[src/rtl/cpu_decoder_types_pkg.sv]
// Shared decoder types: block-transfer FSM states, decoded LDM/STM fields and
// the footprint helper used to place the transfer window in memory.
package cpu_decoder_types_pkg;

   typedef enum logic [1:0] {
      BX_IDLE   = 2'd0,
      BX_XFER   = 2'd1,
      BX_FINISH = 2'd2
   } block_xfer_state_t;

   typedef struct packed {
      logic is_load;
      logic p;
      logic u;
      logic s;
      logic w;
   } block_xfer_fields_t;

   // An empty list still transfers r15 but occupies a 16-word window.
   localparam logic [15:0] EMPTY_LIST_MASK = 16'h8000;

   function automatic logic [31:0] block_bytes(input logic [15:0] list);
      logic [4:0] cnt;
      cnt = '0;
      for (int i = 0; i < 16; i++) begin
         cnt = cnt + {4'd0, list[i]};
      end
      if (list == 16'h0000) begin
         return 32'd64;
      end
      return {25'd0, cnt, 2'b00};
   endfunction

endpackage

[src/rtl/arm_lsb_encoder.sv]
// Lowest-set-bit priority encoder over a 16-bit register mask.
module arm_lsb_encoder (
   input  logic [15:0] mask,
   output logic [3:0]  idx,
   output logic        valid
);

   always_comb begin
      idx   = 4'd0;
      valid = 1'b0;
      // Scanning downward lets the lowest set bit win the last assignment.
      for (int i = 15; i >= 0; i--) begin
         if (mask[i]) begin
            idx   = 4'(i);
            valid = 1'b1;
         end
      end
   end

endmodule

[src/rtl/arm_block_xfer_seq.sv]
// LDM/STM beat sequencer: walks the register list lowest-first at ascending
// word addresses, then issues the done pulse and optional base writeback.
module arm_block_xfer_seq
   import cpu_decoder_types_pkg::*;
(
   input  logic        clk,
   input  logic        rst_n,
   input  logic        start,
   input  logic        is_load,
   input  logic        P,
   input  logic        U,
   input  logic        S,
   input  logic        W,
   input  logic [3:0]  rn_idx,
   input  logic [31:0] rn_value,
   input  logic [15:0] reg_list,
   output logic        busy,
   output logic        mem_req,
   output logic        mem_we,
   output logic [31:0] mem_addr,
   input  logic        mem_ack,
   output logic [3:0]  xfer_reg,
   output logic        user_bank,
   output logic        wb_en,
   output logic [31:0] wb_value,
   output logic        done
);

   block_xfer_state_t  state_q, state_d;
   block_xfer_fields_t fields_in;

   logic        busy_q, busy_d;
   logic        req_q, req_d;
   logic        we_q, we_d;
   logic [31:0] addr_q, addr_d;
   logic [3:0]  reg_q, reg_d;
   logic [15:0] mask_q, mask_d;
   logic        user_q, user_d;
   logic        wb_en_q, wb_en_d;
   logic [31:0] wb_value_q, wb_value_d;
   logic        done_q, done_d;
   logic        is_load_q, is_load_d;
   logic        w_q, w_d;
   logic        rn_in_list_q, rn_in_list_d;

   logic [15:0] eff_list;
   logic [15:0] enc_mask;
   logic [3:0]  enc_idx;
   logic        enc_valid;
   logic [31:0] nbytes;
   logic [31:0] first_addr;
   logic [31:0] wb_calc;

   assign fields_in = '{is_load: is_load, p: P, u: U, s: S, w: W};
   assign eff_list  = (reg_list == 16'h0000) ? EMPTY_LIST_MASK : reg_list;
   assign nbytes    = block_bytes(reg_list);
   assign wb_calc   = fields_in.u ? (rn_value + nbytes) : (rn_value - nbytes);

   always_comb begin
      case ({fields_in.p, fields_in.u})
         2'b01:   first_addr = rn_value;
         2'b11:   first_addr = rn_value + 32'd4;
         2'b00:   first_addr = rn_value - nbytes + 32'd4;
         default: first_addr = rn_value - nbytes;
      endcase
   end

   // In IDLE the encoder looks at the incoming list; during XFER it looks at
   // the bits not yet served, so its valid flag also marks "more beats left".
   assign enc_mask = (state_q == BX_IDLE) ? eff_list : mask_q;

   arm_lsb_encoder u_lsb_encoder (
      .mask  (enc_mask),
      .idx   (enc_idx),
      .valid (enc_valid)
   );

   always_comb begin
      state_d      = state_q;
      busy_d       = busy_q;
      req_d        = req_q;
      we_d         = we_q;
      addr_d       = addr_q;
      reg_d        = reg_q;
      mask_d       = mask_q;
      user_d       = user_q;
      wb_en_d      = 1'b0;
      wb_value_d   = wb_value_q;
      done_d       = 1'b0;
      is_load_d    = is_load_q;
      w_d          = w_q;
      rn_in_list_d = rn_in_list_q;

      case (state_q)
         BX_IDLE: begin
            if (start) begin
               state_d      = BX_XFER;
               busy_d       = 1'b1;
               req_d        = 1'b1;
               we_d         = ~fields_in.is_load;
               addr_d       = {first_addr[31:2], 2'b00};
               reg_d        = enc_idx;
               mask_d       = eff_list & ~(16'h0001 << enc_idx);
               user_d       = fields_in.s;
               wb_value_d   = wb_calc;
               is_load_d    = fields_in.is_load;
               w_d          = fields_in.w;
               rn_in_list_d = reg_list[rn_idx];
            end
         end
         BX_XFER: begin
            if (mem_ack) begin
               if (enc_valid) begin
                  addr_d = addr_q + 32'd4;
                  reg_d  = enc_idx;
                  mask_d = mask_q & ~(16'h0001 << enc_idx);
               end else begin
                  state_d = BX_FINISH;
                  req_d   = 1'b0;
                  we_d    = 1'b0;
                  done_d  = 1'b1;
                  // A load that overwrites the base keeps the loaded value.
                  wb_en_d = w_q & ~(is_load_q & rn_in_list_q);
               end
            end
         end
         BX_FINISH: begin
            state_d = BX_IDLE;
            busy_d  = 1'b0;
            user_d  = 1'b0;
         end
         default: begin
            state_d = BX_IDLE;
            busy_d  = 1'b0;
            req_d   = 1'b0;
            we_d    = 1'b0;
         end
      endcase
   end

   always_ff @(posedge clk or negedge rst_n) begin
      if (!rst_n) begin
         state_q      <= BX_IDLE;
         busy_q       <= 1'b0;
         req_q        <= 1'b0;
         we_q         <= 1'b0;
         addr_q       <= 32'd0;
         reg_q        <= 4'd0;
         mask_q       <= 16'd0;
         user_q       <= 1'b0;
         wb_en_q      <= 1'b0;
         wb_value_q   <= 32'd0;
         done_q       <= 1'b0;
         is_load_q    <= 1'b0;
         w_q          <= 1'b0;
         rn_in_list_q <= 1'b0;
      end else begin
         state_q      <= state_d;
         busy_q       <= busy_d;
         req_q        <= req_d;
         we_q         <= we_d;
         addr_q       <= addr_d;
         reg_q        <= reg_d;
         mask_q       <= mask_d;
         user_q       <= user_d;
         wb_en_q      <= wb_en_d;
         wb_value_q   <= wb_value_d;
         done_q       <= done_d;
         is_load_q    <= is_load_d;
         w_q          <= w_d;
         rn_in_list_q <= rn_in_list_d;
      end
   end

   assign busy      = busy_q;
   assign mem_req   = req_q;
   assign mem_we    = we_q;
   assign mem_addr  = addr_q;
   assign xfer_reg  = reg_q;
   assign user_bank = user_q;
   assign wb_en     = wb_en_q;
   assign wb_value  = wb_value_q;
   assign done      = done_q;

endmodule

[config.mk]
export PLATFORM = ihp-sg13g2
export DESIGN_NAME = arm_block_xfer_seq
export DESIGN_NICKNAME = d
export VERILOG_FILES = /design/src/rtl/cpu_decoder_types_pkg.sv /design/src/rtl/arm_lsb_encoder.sv /design/src/rtl/arm_block_xfer_seq.sv
export SDC_FILE = /design/constraint.sdc
export NUM_CORES = 1
export LEC_CHECK = 0
export BUFFER_PORTS_ARGS = -buffer_cell sg13g2_buf_4
export CORE_ASPECT_RATIO = 0.75
export CORE_MARGIN = 25
export CORE_UTILIZATION = 40
export CTS_BUF_LIST = sg13g2_buf_4 sg13g2_buf_8
export CTS_CLUSTER_SIZE = 4
export DETAILED_ROUTE_END_ITERATION = 7
export SLEW_MARGIN = 25
export SYNTH_ARGS = -nofsm -noshare
export SYNTH_HDL_FRONTEND = slang
export SYNTH_SLANG_ARGS = --single-unit
[constraint.sdc]
create_clock -name clk -period 10.8 [get_ports clk]
set_input_delay 2.16 -clock clk [delete_from_list [all_inputs] [get_ports clk]]
set_output_delay 2.16 -clock clk [all_outputs]
set_load 0.005 [all_outputs]
==> impl_metrics.py, run 1 <==
metrics = {
    "sta": {
        "period_needed_ns": 6.35,
        "hold_viol_final": 0,
        "rsz0062_at_grt": "no",
        "maxSlewHeadroom_pct": 77.0,
        "setup_viol_count_final": 0,
        "whs_ns": 0.270,
        "finClkSkew_ns": 0.00396,
        "drv_slew": 0,
        "timing.final.crit_share_pct": 58.8,
        "tns_ns": 0,
        "timing.fmax_mhz": 158,
        "worst_slack_ns": 4.45,
        "drv_fanout": 1,
        "worst_pin_slew_ns": 0.577,
    },
    "yosys": {
        "syn-cell-area_um2": 15600,
        "synth_warnings": 1,
        "ys_ff_latch": 93,
        "syn_avg_cell_area_um2": 12.8,
        "ys_seq_area_share_pct": 29.3,
        "synthCells": 1212,
        "ys_types": 37,
    },
    "routing": {
        "ant_nets": 0,
        "num_vias": 8954,
        "first_iter_violations": 646,
        "wire_per_inst_um": 31.4,
        "first_pass_iters": 6,
        "wl_metal4_um": 1350,
        "drc": 0,
        "vias_per_cell": 6.76,
        "route.metal3.wl_um": 21800,
        "totalWireLength_um": 41600,
        "drt-metal2-wl_um": 18400,
    },
    "global_routing": {
        "grt_first_pass_wirelength_um": 62800,
        "grt_util_all_layers_pct": 8.82,
        "antenna_found_initial": 0,
        "grt_overflow_total": 0,
        "grt_max_degree": 17,
        "grt_pass1_vias": 9159,
    },
    "critical_path": {
        "cp-end-kind": "register",
        "path_max_fanout": 8,
        "start_kind": "input port",
        "worst_ep_required_time_ns": 10.89,
        "slowest_stage": "a221oi_1",
        "crit_family": "compound AO/OA/AOI/OAI gates",
        "crit_top_cell": "a221oi_1",
        "cpPeakStageDelay_ns": 0.39,
        "cp_num_buf_inv": 4,
        "path_cells": "buf_4 > xnor2_1 > xnor2_1 > xor2_1 > buf_1 > o21ai_1 > a221oi_1 > nand3_1 > nand3_1 > a221oi_1 > nor4_2 > nor2_1 > a221oi_1 > buf_1 > nand3_1 > a221oi_1 > buf_1 > nand2_1 > o21ai_1 > xnor2_1 > a221oi_1",
        "arrival_ns": 6.44,
        "path_class": "in2reg",
    },
    "final_layout": {
        "largest_register_ffs": 32,
        "multi_input_area_um2": 9710,
        "regArea_um2": 4560,
        "drive_gt1_share_pct": 12.1,
        "fin_nets": 1385,
        "final_cell_mix": "o21ai_1 (160), buf_4 (132), nand2_1 (114)",
        "final_util_pct": 46.2,
        "layout_commonest_cell": "o21ai_1",
        "fin_area_um2": 17500,
        "num-fill-cells": 2363,
        "diodes": 0,
        "area_growth_syn_to_layout_pct": 12.1,
    },
    "status": {
        "violations": "max-fanout violations",
        "status": "finished, violations left",
    },
    "place": {
        "dpl.hpwl_um": 33800,
        "dpl_cell_area_um2": 17000,
        "place_congestion": 0.556,
        "dp_slack_ns": 4.39,
        "port-buffer-count": 132,
    },
    "worst_hold_path": {
        "hold_path_class": "reg2reg",
    },
    "pwr": {
        "peakVddDrop_uv": 1890,
        "p_clk_share_pct": 13.0,
        "p_comb_share_pct": 42.2,
        "netSwitchingPower_mw": 0.557,
        "internal_power_mw": 1.10,
        "p_sw_share_pct": 33.5,
        "seq_power_share_pct": 44.8,
        "p_leak_nw": 1350,
        "power_density_nw_per_um2": 95.2,
    },
    "clock_tree": {
        "cts-htree-levels": 4,
        "ctsLongestPathBuffers": 2,
        "hold_buffers": 0,
        "postCtsSetupRepairBufs": 0,
        "cts_buffers": 17,
        "cts_sinks": 93,
        "cts_tree": "built",
        "cts.clk_slew.worst_paths_ns": 0.04,
        "clkLatencyLatePin_ns": 0.23,
        "cts_root_buf": "buf_8",
        "cts_resized": 0,
    },
    "run": {
        "drv_cap": 0,
    },
    "floorplanning": {
        "initial_core_util_pct": 41.2,
        "tapCellCount": 0,
        "ios": 135,
        "die_w_um": 278,
        "num_rows": 44,
        "die_area_um2": 61400,
        "core_area_um2": 37800,
        "die_h_um": 221,
    },
}
-- routing by layer --
layer | track usage, % | share of wire (%)
Metal5 | 0 | 0.20
Metal4 | 0.0636 | 3.2
Metal3 | 16.7 | 52
Metal2 | 18.6 | 44
-- worst reg2reg max path: stages (launching register included) --
cell      delay [ns]
dfrbpq_1        0.25
nand3_1         0.17
nor2_1          0.11
and2_1          0.14
and2_1          0.14
and2_1          0.13
and4_1          0.18
and2_1          0.14
and3_1          0.20
and3_1          0.20
nand3_1         0.14
nor2_1          0.19
a21o_1          0.16
a21oi_1         0.06
a21o_1          0.14
nor2_1          0.07
nand3_1         0.09
o21ai_1         0.09
-- per-stage QoR --
step | std cells | power (mW)
floorplan | 1213 | 1.15
global placement | 1305 | 1.44
detailed placement | 1305 | 1.45
CTS | 1325 | 1.67
global route | 1325 | 1.76
finish | 1325 | 1.66
-- cell families (layout without fill, tap and decap cells) --
group | after synthesis | count (layout) | synth area share, %
AO/OA/AOI/OAI | 321 | 321 | 20.9
AND/OR/NAND/NOR | 517 | 517 | 29.4
flip-flops | 93 | 93 | 29.3
multiplexers | 38 | 38 | 5.08
other | 1 | 2 | 0.0466
XOR/XNOR | 74 | 74 | 6.90
buffers and inverters | 168 | 280 | 8.37
-- power groups by stage --
stage               Clock [mW]  Combinational (mW)  Sequential, mW
finish                   0.216               0.701           0.745
global route             0.232               0.775           0.757
CTS                      0.219               0.703           0.745
detailed placement           0               0.698           0.749
global placement             0               0.693           0.748
floorplan                    0               0.429           0.724
-- worst paths after layout --
path | slack, ns | depth (start not counted) | start | end
max | 4.45 | 21 | reg_list[9] | mem_addr[24]$_DFFE_PN0P_
min | 0.27 | 1 | w_q$_DFFE_PN0P_ | wb_en$_DFF_PN0_
max reg2reg | 8.08 | 17 | mem_addr[2]$_DFFE_PN0P_ | mem_addr[31]$_DFFE_PN0P_
min reg2reg | 0.27 | 1 | w_q$_DFFE_PN0P_ | wb_en$_DFF_PN0_
max in group asynchronous | 7.54 | 5 | rst_n | mask_q[2]$_DFFE_PN0P_
min in group asynchronous | 2.14 | 1 | rst_n | wb_value[11]$_DFFE_PN0P_
-- cell type report --
class	count	area share (%)
multi-input combinational	950	55.6
clock buffer	17	2.30
inverter	46	1.43
clock inverter	3	0.0936
tie	2	0.0832
timing repair buffer	214	14.4
sequential	93	26.1
-- synth_stat cells --
cell type / number / area (um^2)
nand2b_1: 24 / 218
nor4_1: 13 / 142
a21oi_2: 1 / 14.5
nor2_2: 1 / 10.9
and3_1: 18 / 229
or3_1: 4 / 50.8
nand2_1: 114 / 827
mux2_2: 1 / 20.0
buf_8: 8 / 189
and4_1: 11 / 160
or2_1: 15 / 136
nor3_1: 43 / 390
a221oi_1: 30 / 435
nor4_2: 1 / 21.8
xor2_1: 23 / 334
nor2b_1: 20 / 181
a22oi_1: 28 / 304
or4_1: 5 / 72.6
nand3_1: 63 / 572
dfrbpq_1: 93 / 4560
a21o_1: 36 / 457
tielo: 1 / 7.26
buf_4: 2 / 29.0
mux4_1: 5 / 191
buf_1: 100 / 726
xnor2_1: 51 / 740
inv_1: 46 / 250
and3_2: 3 / 38.1
nand3b_1: 8 / 102
o21ai_1: 160 / 1450
mux2_1: 32 / 581
and2_1: 41 / 372
nand2_2: 4 / 43.5
nand4_1: 21 / 229
nor2_1: 108 / 784
a21oi_1: 66 / 599
buf_2: 12 / 109
Note: power is estimated with default switching activity, not from simulation.
==> run 2: changes to the inputs <==
==> constraint.sdc (replaced) <==
create_clock -name clk -period 6.6 [get_ports clk]
set_input_delay 1.32 -clock clk [delete_from_list [all_inputs] [get_ports clk]]
set_output_delay 1.32 -clock clk [all_outputs]
set_load 0.005 [all_outputs]
==> impl_metrics.py, run 2 (same netlist as run 1, synthesis figures left out) <==
metrics = {
    "critical_path": {
        "cpPeakStageDelay_ns": 0.42,
        "critPathLaunch": "reg_list[9]",
        "path_cells": "buf_4 > xnor2_1 > xnor2_1 > xor2_1 > buf_1 > o21ai_1 > a221oi_1 > nand3_1 > nand3_1 > a221oi_1 > nor4_2 > nor2_1 > a221oi_1 > buf_1 > nand3_1 > a221oi_1 > buf_1 > nand2_1 > o21ai_1 > xnor2_1 > a221oi_1",
        "start_kind": "input port",
        "crit_top_cell": "a221oi_1",
        "r2r-end": "mem_addr[31]$_DFFE_PN0P_",
        "r2r_setup_slack_ns": 3.88,
        "crit_family": "compound AO/OA/AOI/OAI gates",
        "worst_ep_required_time_ns": 6.69,
        "cp-end-kind": "register",
        "reg2regPathDepth": 17,
        "slowest_stage": "a221oi_1",
        "path_max_fanout": 8,
        "cp_num_buf_inv": 4,
        "path_class": "in2reg",
        "arrival_ns": 5.70,
        "worstReg2RegStart": "mem_addr[2]$_DFFE_PN0P_",
    },
    "final_layout": {
        "area_growth_syn_to_layout_pct": 12.1,
        "diodes": 0,
        "fin_nets": 1385,
        "final_util_pct": 46.2,
        "drive_gt1_share_pct": 12.1,
        "final_cell_mix": "o21ai_1 (160), buf_4 (132), nand2_1 (114)",
        "largest_register_ffs": 32,
        "layout_commonest_cell": "o21ai_1",
    },
    "floorplanning": {
        "ios": 135,
        "num_rows": 44,
        "die_w_um": 278,
        "die_area_um2": 61400,
        "initial_core_util_pct": 41.2,
        "die_h_um": 221,
        "tapCellCount": 0,
        "core_area_um2": 37800,
    },
    "sta": {
        "rsz0062_at_grt": "no",
        "tns_ns": 0,
        "maxSlewHeadroom_pct": 79.2,
        "hold_viol_final": 0,
        "period_needed_ns": 5.60,
        "drv_slew": 0,
        "drv_fanout": 1,
        "timing.final.crit_share_pct": 84.9,
        "worst_pin_slew_ns": 0.522,
        "finClkSkew_ns": 0.0106,
        "setup_viol_count_final": 0,
        "timing.fmax_mhz": 179,
    },
    "clock_tree": {
        "ctsLongestPathBuffers": 2,
        "clkLatencyLatePin_ns": 0.24,
        "cts_tree": "built",
        "postCtsSetupRepairBufs": 0,
        "cts_root_buf": "buf_8",
        "cts_buffers": 17,
        "cts.clk_slew.worst_paths_ns": 0.03,
        "cts_sinks": 93,
        "cts-htree-levels": 4,
        "cts_resized": 0,
        "hold_buffers": 0,
    },
    "global_routing": {
        "antenna_found_initial": 0,
        "grt_pass1_vias": 9376,
        "grt_first_pass_wirelength_um": 63500,
        "grt_util_all_layers_pct": 8.90,
        "grt_overflow_total": 0,
        "grt_max_degree": 17,
    },
    "pwr": {
        "power_density_nw_per_um2": 156,
        "peakVddDrop_uv": 2430,
        "p_leak_nw": 1350,
    },
    "place": {
        "place_congestion": 0.556,
        "port-buffer-count": 132,
        "dpl.hpwl_um": 34100,
    },
    "routing": {
        "wl_metal4_um": 1180,
        "ant_nets": 0,
        "route.metal3.wl_um": 21600,
        "totalWireLength_um": 41500,
        "first_iter_violations": 589,
        "num_vias": 9010,
        "wire_per_inst_um": 31.3,
        "drt-metal2-wl_um": 18400,
        "first_pass_iters": 5,
        "drc": 0,
        "vias_per_cell": 6.80,
    },
    "status": {
        "violations": "max-fanout violations",
        "status": "finished, violations left",
    },
    "run": {
        "drv_cap": 0,
    },
    "worst_hold_path": {
        "hold_path_class": "reg2reg",
        "hp-start": "w_q$_DFFE_PN0P_",
        "hold_end": "wb_en$_DFF_PN0_",
        "worstHoldPathCells": 1,
    },
}
run 2: cell counts in the layout (fill, tap and decap cells not counted):
Identical to the previous run, type by type.
run 2: cell type report:
type                    instances  area (um^2)
clock buffers                  17          401
flip-flops and latches         93         4560
multi-input cells             950         9710
clock inverters                 3         16.3
repair buffers                214         2510
fillers                      2337        20300
inverters                      46          250
tie cells                       2         14.5
run 2: worst register-to-register path: stages (launching register included):
cell	delay, ns
dfrbpq_1	0.26
nand3_1	0.18
nor2_1	0.12
and2_1	0.14
and2_1	0.14
and2_1	0.13
and4_1	0.17
and2_1	0.15
and3_1	0.19
and3_1	0.20
nand3_1	0.15
nor2_1	0.19
a21o_1	0.16
a21oi_1	0.06
a21o_1	0.13
nor2_1	0.07
nand3_1	0.08
o21ai_1	0.08
run 2: through the flow:
step	hold WS (ns)	power [mW]	setup WS [ns]	cell area [um^2]	std cells
3_3_place_gp	0.263	2.36	1.08	17000	1305
5_1_grt	0.289	2.90	0.602	17500	1325
6_report	0.271	2.72	0.999	17500	1325
2_1_floorplan	0.258	1.89	2.15	15600	1213
3_5_place_dp	0.264	2.38	0.888	17000	1305
4_1_cts	0.272	2.73	1.13	17500	1325
run 2: how the worst max path moves through the flow:
stage | to | slack [ns] | cells past startpoint
global route | mem_addr[24]$_DFFE_PN0P_ | 0.60 | 21
finish | mem_addr[24]$_DFFE_PN0P_ | 1.0 | 21
global placement | mem_addr[24]$_DFFE_PN0P_ | 1.08 | 21
detailed placement | mem_addr[24]$_DFFE_PN0P_ | 0.89 | 21
floorplan | mem_addr[26]$_DFFE_PN0P_ | 2.15 | 25
CTS | mem_addr[24]$_DFFE_PN0P_ | 1.13 | 21
run 2: power breakdown:
part	internal (mW)	switching (mW)	total [mW]
Clock	0.189	0.162	0.353
Combinational	0.523	0.628	1.15
Sequential	1.09	0.128	1.22
Total	1.80	0.918	2.72
run 2: routing by layer:
metal	global-route usage, %	share of wire (%)	vias up
Metal3	16.9	52	257
Metal4	0.0495	2.8	21
Metal5	0.123	0.63	-
Metal1	-	-	4509
Metal2	18.6	44	4223
==> run 3: changes to the inputs <==
--- a/config.mk
+++ b/config.mk
@@ -5,6 +5,7 @@
 export SDC_FILE = /design/constraint.sdc
 export NUM_CORES = 1
 export LEC_CHECK = 0
+export ABC_AREA = 1
 export BUFFER_PORTS_ARGS = -buffer_cell sg13g2_buf_4
 export CORE_ASPECT_RATIO = 0.75
 export CORE_MARGIN = 25
==> constraint.sdc (replaced) <==
create_clock -name clk -period 5.1 [get_ports clk]
set_input_delay 1.02 -clock clk [delete_from_list [all_inputs] [get_ports clk]]
set_output_delay 1.02 -clock clk [all_outputs]
set_load 0.005 [all_outputs]
==> impl_metrics.py, run 3 <==
metrics = {
    "global_routing": {
        "grt_max_degree": 17,
        "antenna_found_initial": 0,
        "grt_overflow_total": 0,
        "grt_util_all_layers_pct": 8.54,
        "grt_pass1_vias": 9133,
        "grt_first_pass_wirelength_um": 57500,
    },
    "sta": {
        "maxSlewHeadroom_pct": 85.0,
        "worst_slack_ns": -0.0850,
        "finClkSkew_ns": 0.00574,
        "setup_viol_count_final": 8,
        "rsz0062_at_grt": "yes",
        "timing.final.crit_share_pct": 102,
        "timing.fmax_mhz": 193,
        "drv_fanout": 1,
        "hold_viol_final": 0,
        "period_needed_ns": 5.18,
        "drv_slew": 0,
        "worst_pin_slew_ns": 0.376,
    },
    "clock_tree": {
        "cts_sinks": 93,
        "hold_buffers": 0,
        "cts_root_buf": "buf_8",
        "cts.clk_slew.worst_paths_ns": 0.04,
        "clkLatencyLatePin_ns": 0.24,
        "cts_buffers": 17,
        "cts-htree-levels": 4,
        "ctsLongestPathBuffers": 2,
        "cts_tree": "built",
    },
    "floorplanning": {
        "die_area_um2": 58600,
        "die_w_um": 271,
        "tapCellCount": 0,
        "ios": 135,
        "initial_core_util_pct": 41.0,
        "num_rows": 43,
        "core_area_um2": 35800,
        "die_h_um": 216,
    },
    "routing": {
        "drt-metal2-wl_um": 17200,
        "wire_per_inst_um": 25.3,
        "ant_nets": 0,
        "first_pass_iters": 5,
        "first_iter_violations": 495,
        "num_vias": 9127,
        "totalWireLength_um": 39100,
        "route.metal3.wl_um": 20800,
        "vias_per_cell": 5.90,
        "wl_metal4_um": 1080,
        "drc": 0,
    },
    "pwr": {
        "peakVddDrop_uv": 5780,
        "power.total_mw": 3.46,
        "p_leak_nw": 1190,
        "power_density_nw_per_um2": 191,
    },
    "final_layout": {
        "regArea_um2": 4560,
        "drive_gt1_share_pct": 16.2,
        "num-fill-cells": 2212,
        "multi_input_area_um2": 8790,
        "area_growth_syn_to_layout_pct": 23.0,
        "layout_commonest_cell": "nand2_1",
        "largest_register_ffs": 32,
        "final_cell_mix": "nand2_1 (221), o21ai_1 (171), buf_1 (171)",
        "diodes": 0,
        "fin_nets": 1607,
    },
    "critical_path": {
        "start_kind": "input port",
        "cp-end-kind": "register",
        "path_class": "in2reg",
        "worst_ep_required_time_ns": 5.23,
        "cpPeakStageDelay_ns": 0.22,
        "crit_top_cell": "nand3_1",
        "arrival_ns": 5.31,
        "slowest_stage": "o21ai_1",
        "path_max_fanout": 5,
    },
    "yosys": {
        "syn_avg_cell_area_um2": 11.5,
        "synth_top_area_share_pct": 31.0,
        "ys_seq_area_share_pct": 31.0,
        "ys_ff_latch": 93,
        "synth_warnings": 1,
        "yosys-top-cells-count": "nand2_1 (249), o21ai_1 (171), inv_1 (167), nor2_1 (119), nand3_1 (97)",
        "synthCells": 1281,
        "ys.flop_type": "dfrbpq_1",
        "yosys.area.top_type": "dfrbpq_1",
        "synth.most_common_cell": "nand2_1",
        "synth_area_leaders": "dfrbpq_1 (31%), nand2_1 (12%), o21ai_1 (11%)",
        "syn-cell-area_um2": 14700,
        "ys_types": 33,
    },
    "place": {
        "dpl.hpwl_um": 31900,
        "dp_slack_ns": -0.145,
        "port-buffer-count": 132,
        "place_congestion": 0.540,
    },
    "worst_hold_path": {
        "hold_path_class": "reg2reg",
    },
    "status": {
        "status": "finished, violations left",
        "violations": "max-fanout violations, negative setup slack",
    },
    "run": {
        "drv_cap": 0,
    },
}
run 3: changes by cell type in the layout (fill, tap and decap cells not counted), sizes merged, moves of 30 or more:
cell   change
a21o      -30
a21oi     +31
and2      -36
buf       +98
inv      +126
nand2    +146
nand3     +34
run 3: critical path, delay by kind of cell:
family                 cells  cell delay (ns)
XOR/XNOR                   1             0.17
AND/OR/NAND/NOR           36             3.47
AO/OA/AOI/OAI              1             0.22
buffers and inverters      4             0.40
run 3: kinds of logic (layout without fill, tap and decap cells):
logic type	count (synthesis)	after routing	synth area share, %
other	1	2	0.0494
muxes	9	9	1.11
buffers and inverters	239	504	10.3
xor gates and xnor gates	47	47	4.65
AOI/OAI and AO/OA	309	309	20.3
and+or+nand+nor	583	583	32.6
DFF	93	93	31.0
run 3: what timing repair did:
action                     4_1_cts  5_1_grt
resized for setup                0       63
setup endpoints to repair        0       20
setup buffers                    0       38
run 3: layout make-up:
| cell class | instances | area share [%] |
|---|---|---|
| tie cells | 2 | 0.0804 |
| inverters | 172 | 5.38 |
| repair buffers | 312 | 18.3 |
| clock inverters | 3 | 0.0904 |
| multi-input cells | 948 | 48.7 |
| clock buffers | 17 | 2.22 |
| flip-flops and latches | 93 | 25.2 |
run 3: power breakdown:
part	internal, mW	switching [mW]
logic	0.667	0.786
clock network	0.245	0.196
registers	1.42	0.141
run 3: metal layers:
metal | part of all wire (%) | vias to the layer above | global-route usage [%]
Metal1 | - | 4793 | -
Metal2 | 44 | 4109 | 17.5
Metal3 | 53 | 218 | 16.7
Metal4 | 2.7 | 7 | 0
Metal5 | 0.14 | - | 0
run 3: through the flow:
stage	hold WS (ns)	utilization [%]	cells	instance area, um^2	TNS [ns]
after floorplan	0.256	-	1282	14700	0
after global placement	0.267	47.7	1491	17100	-0.00480
after detailed placement	0.275	47.7	1491	17100	-0.814
after CTS	0.287	48.9	1511	17500	0
after global routing	0.304	50.4	1547	18100	-4.00
final	0.285	50.4	1547	18100	-0.316
run 3: worst paths after layout:
path | slack, ns | cells after the start | start | endpoint
max in group asynchronous | 3.08 | 5 | rst_n | wb_value[16]$_DFFE_PN0P_
max reg2reg | 0.62 | 38 | mem_addr[2]$_DFFE_PN0P_ | mem_addr[31]$_DFFE_PN0P_
min | 0.28 | 2 | w_q$_DFFE_PN0P_ | wb_en$_DFF_PN0_
min in group asynchronous | 0.99 | 1 | rst_n | mask_q[9]$_DFFE_PN0P_
min reg2reg | 0.28 | 2 | w_q$_DFFE_PN0P_ | wb_en$_DFF_PN0_
max | -0.08 | 42 | reg_list[5] | mem_addr[31]$_DFFE_PN0P_
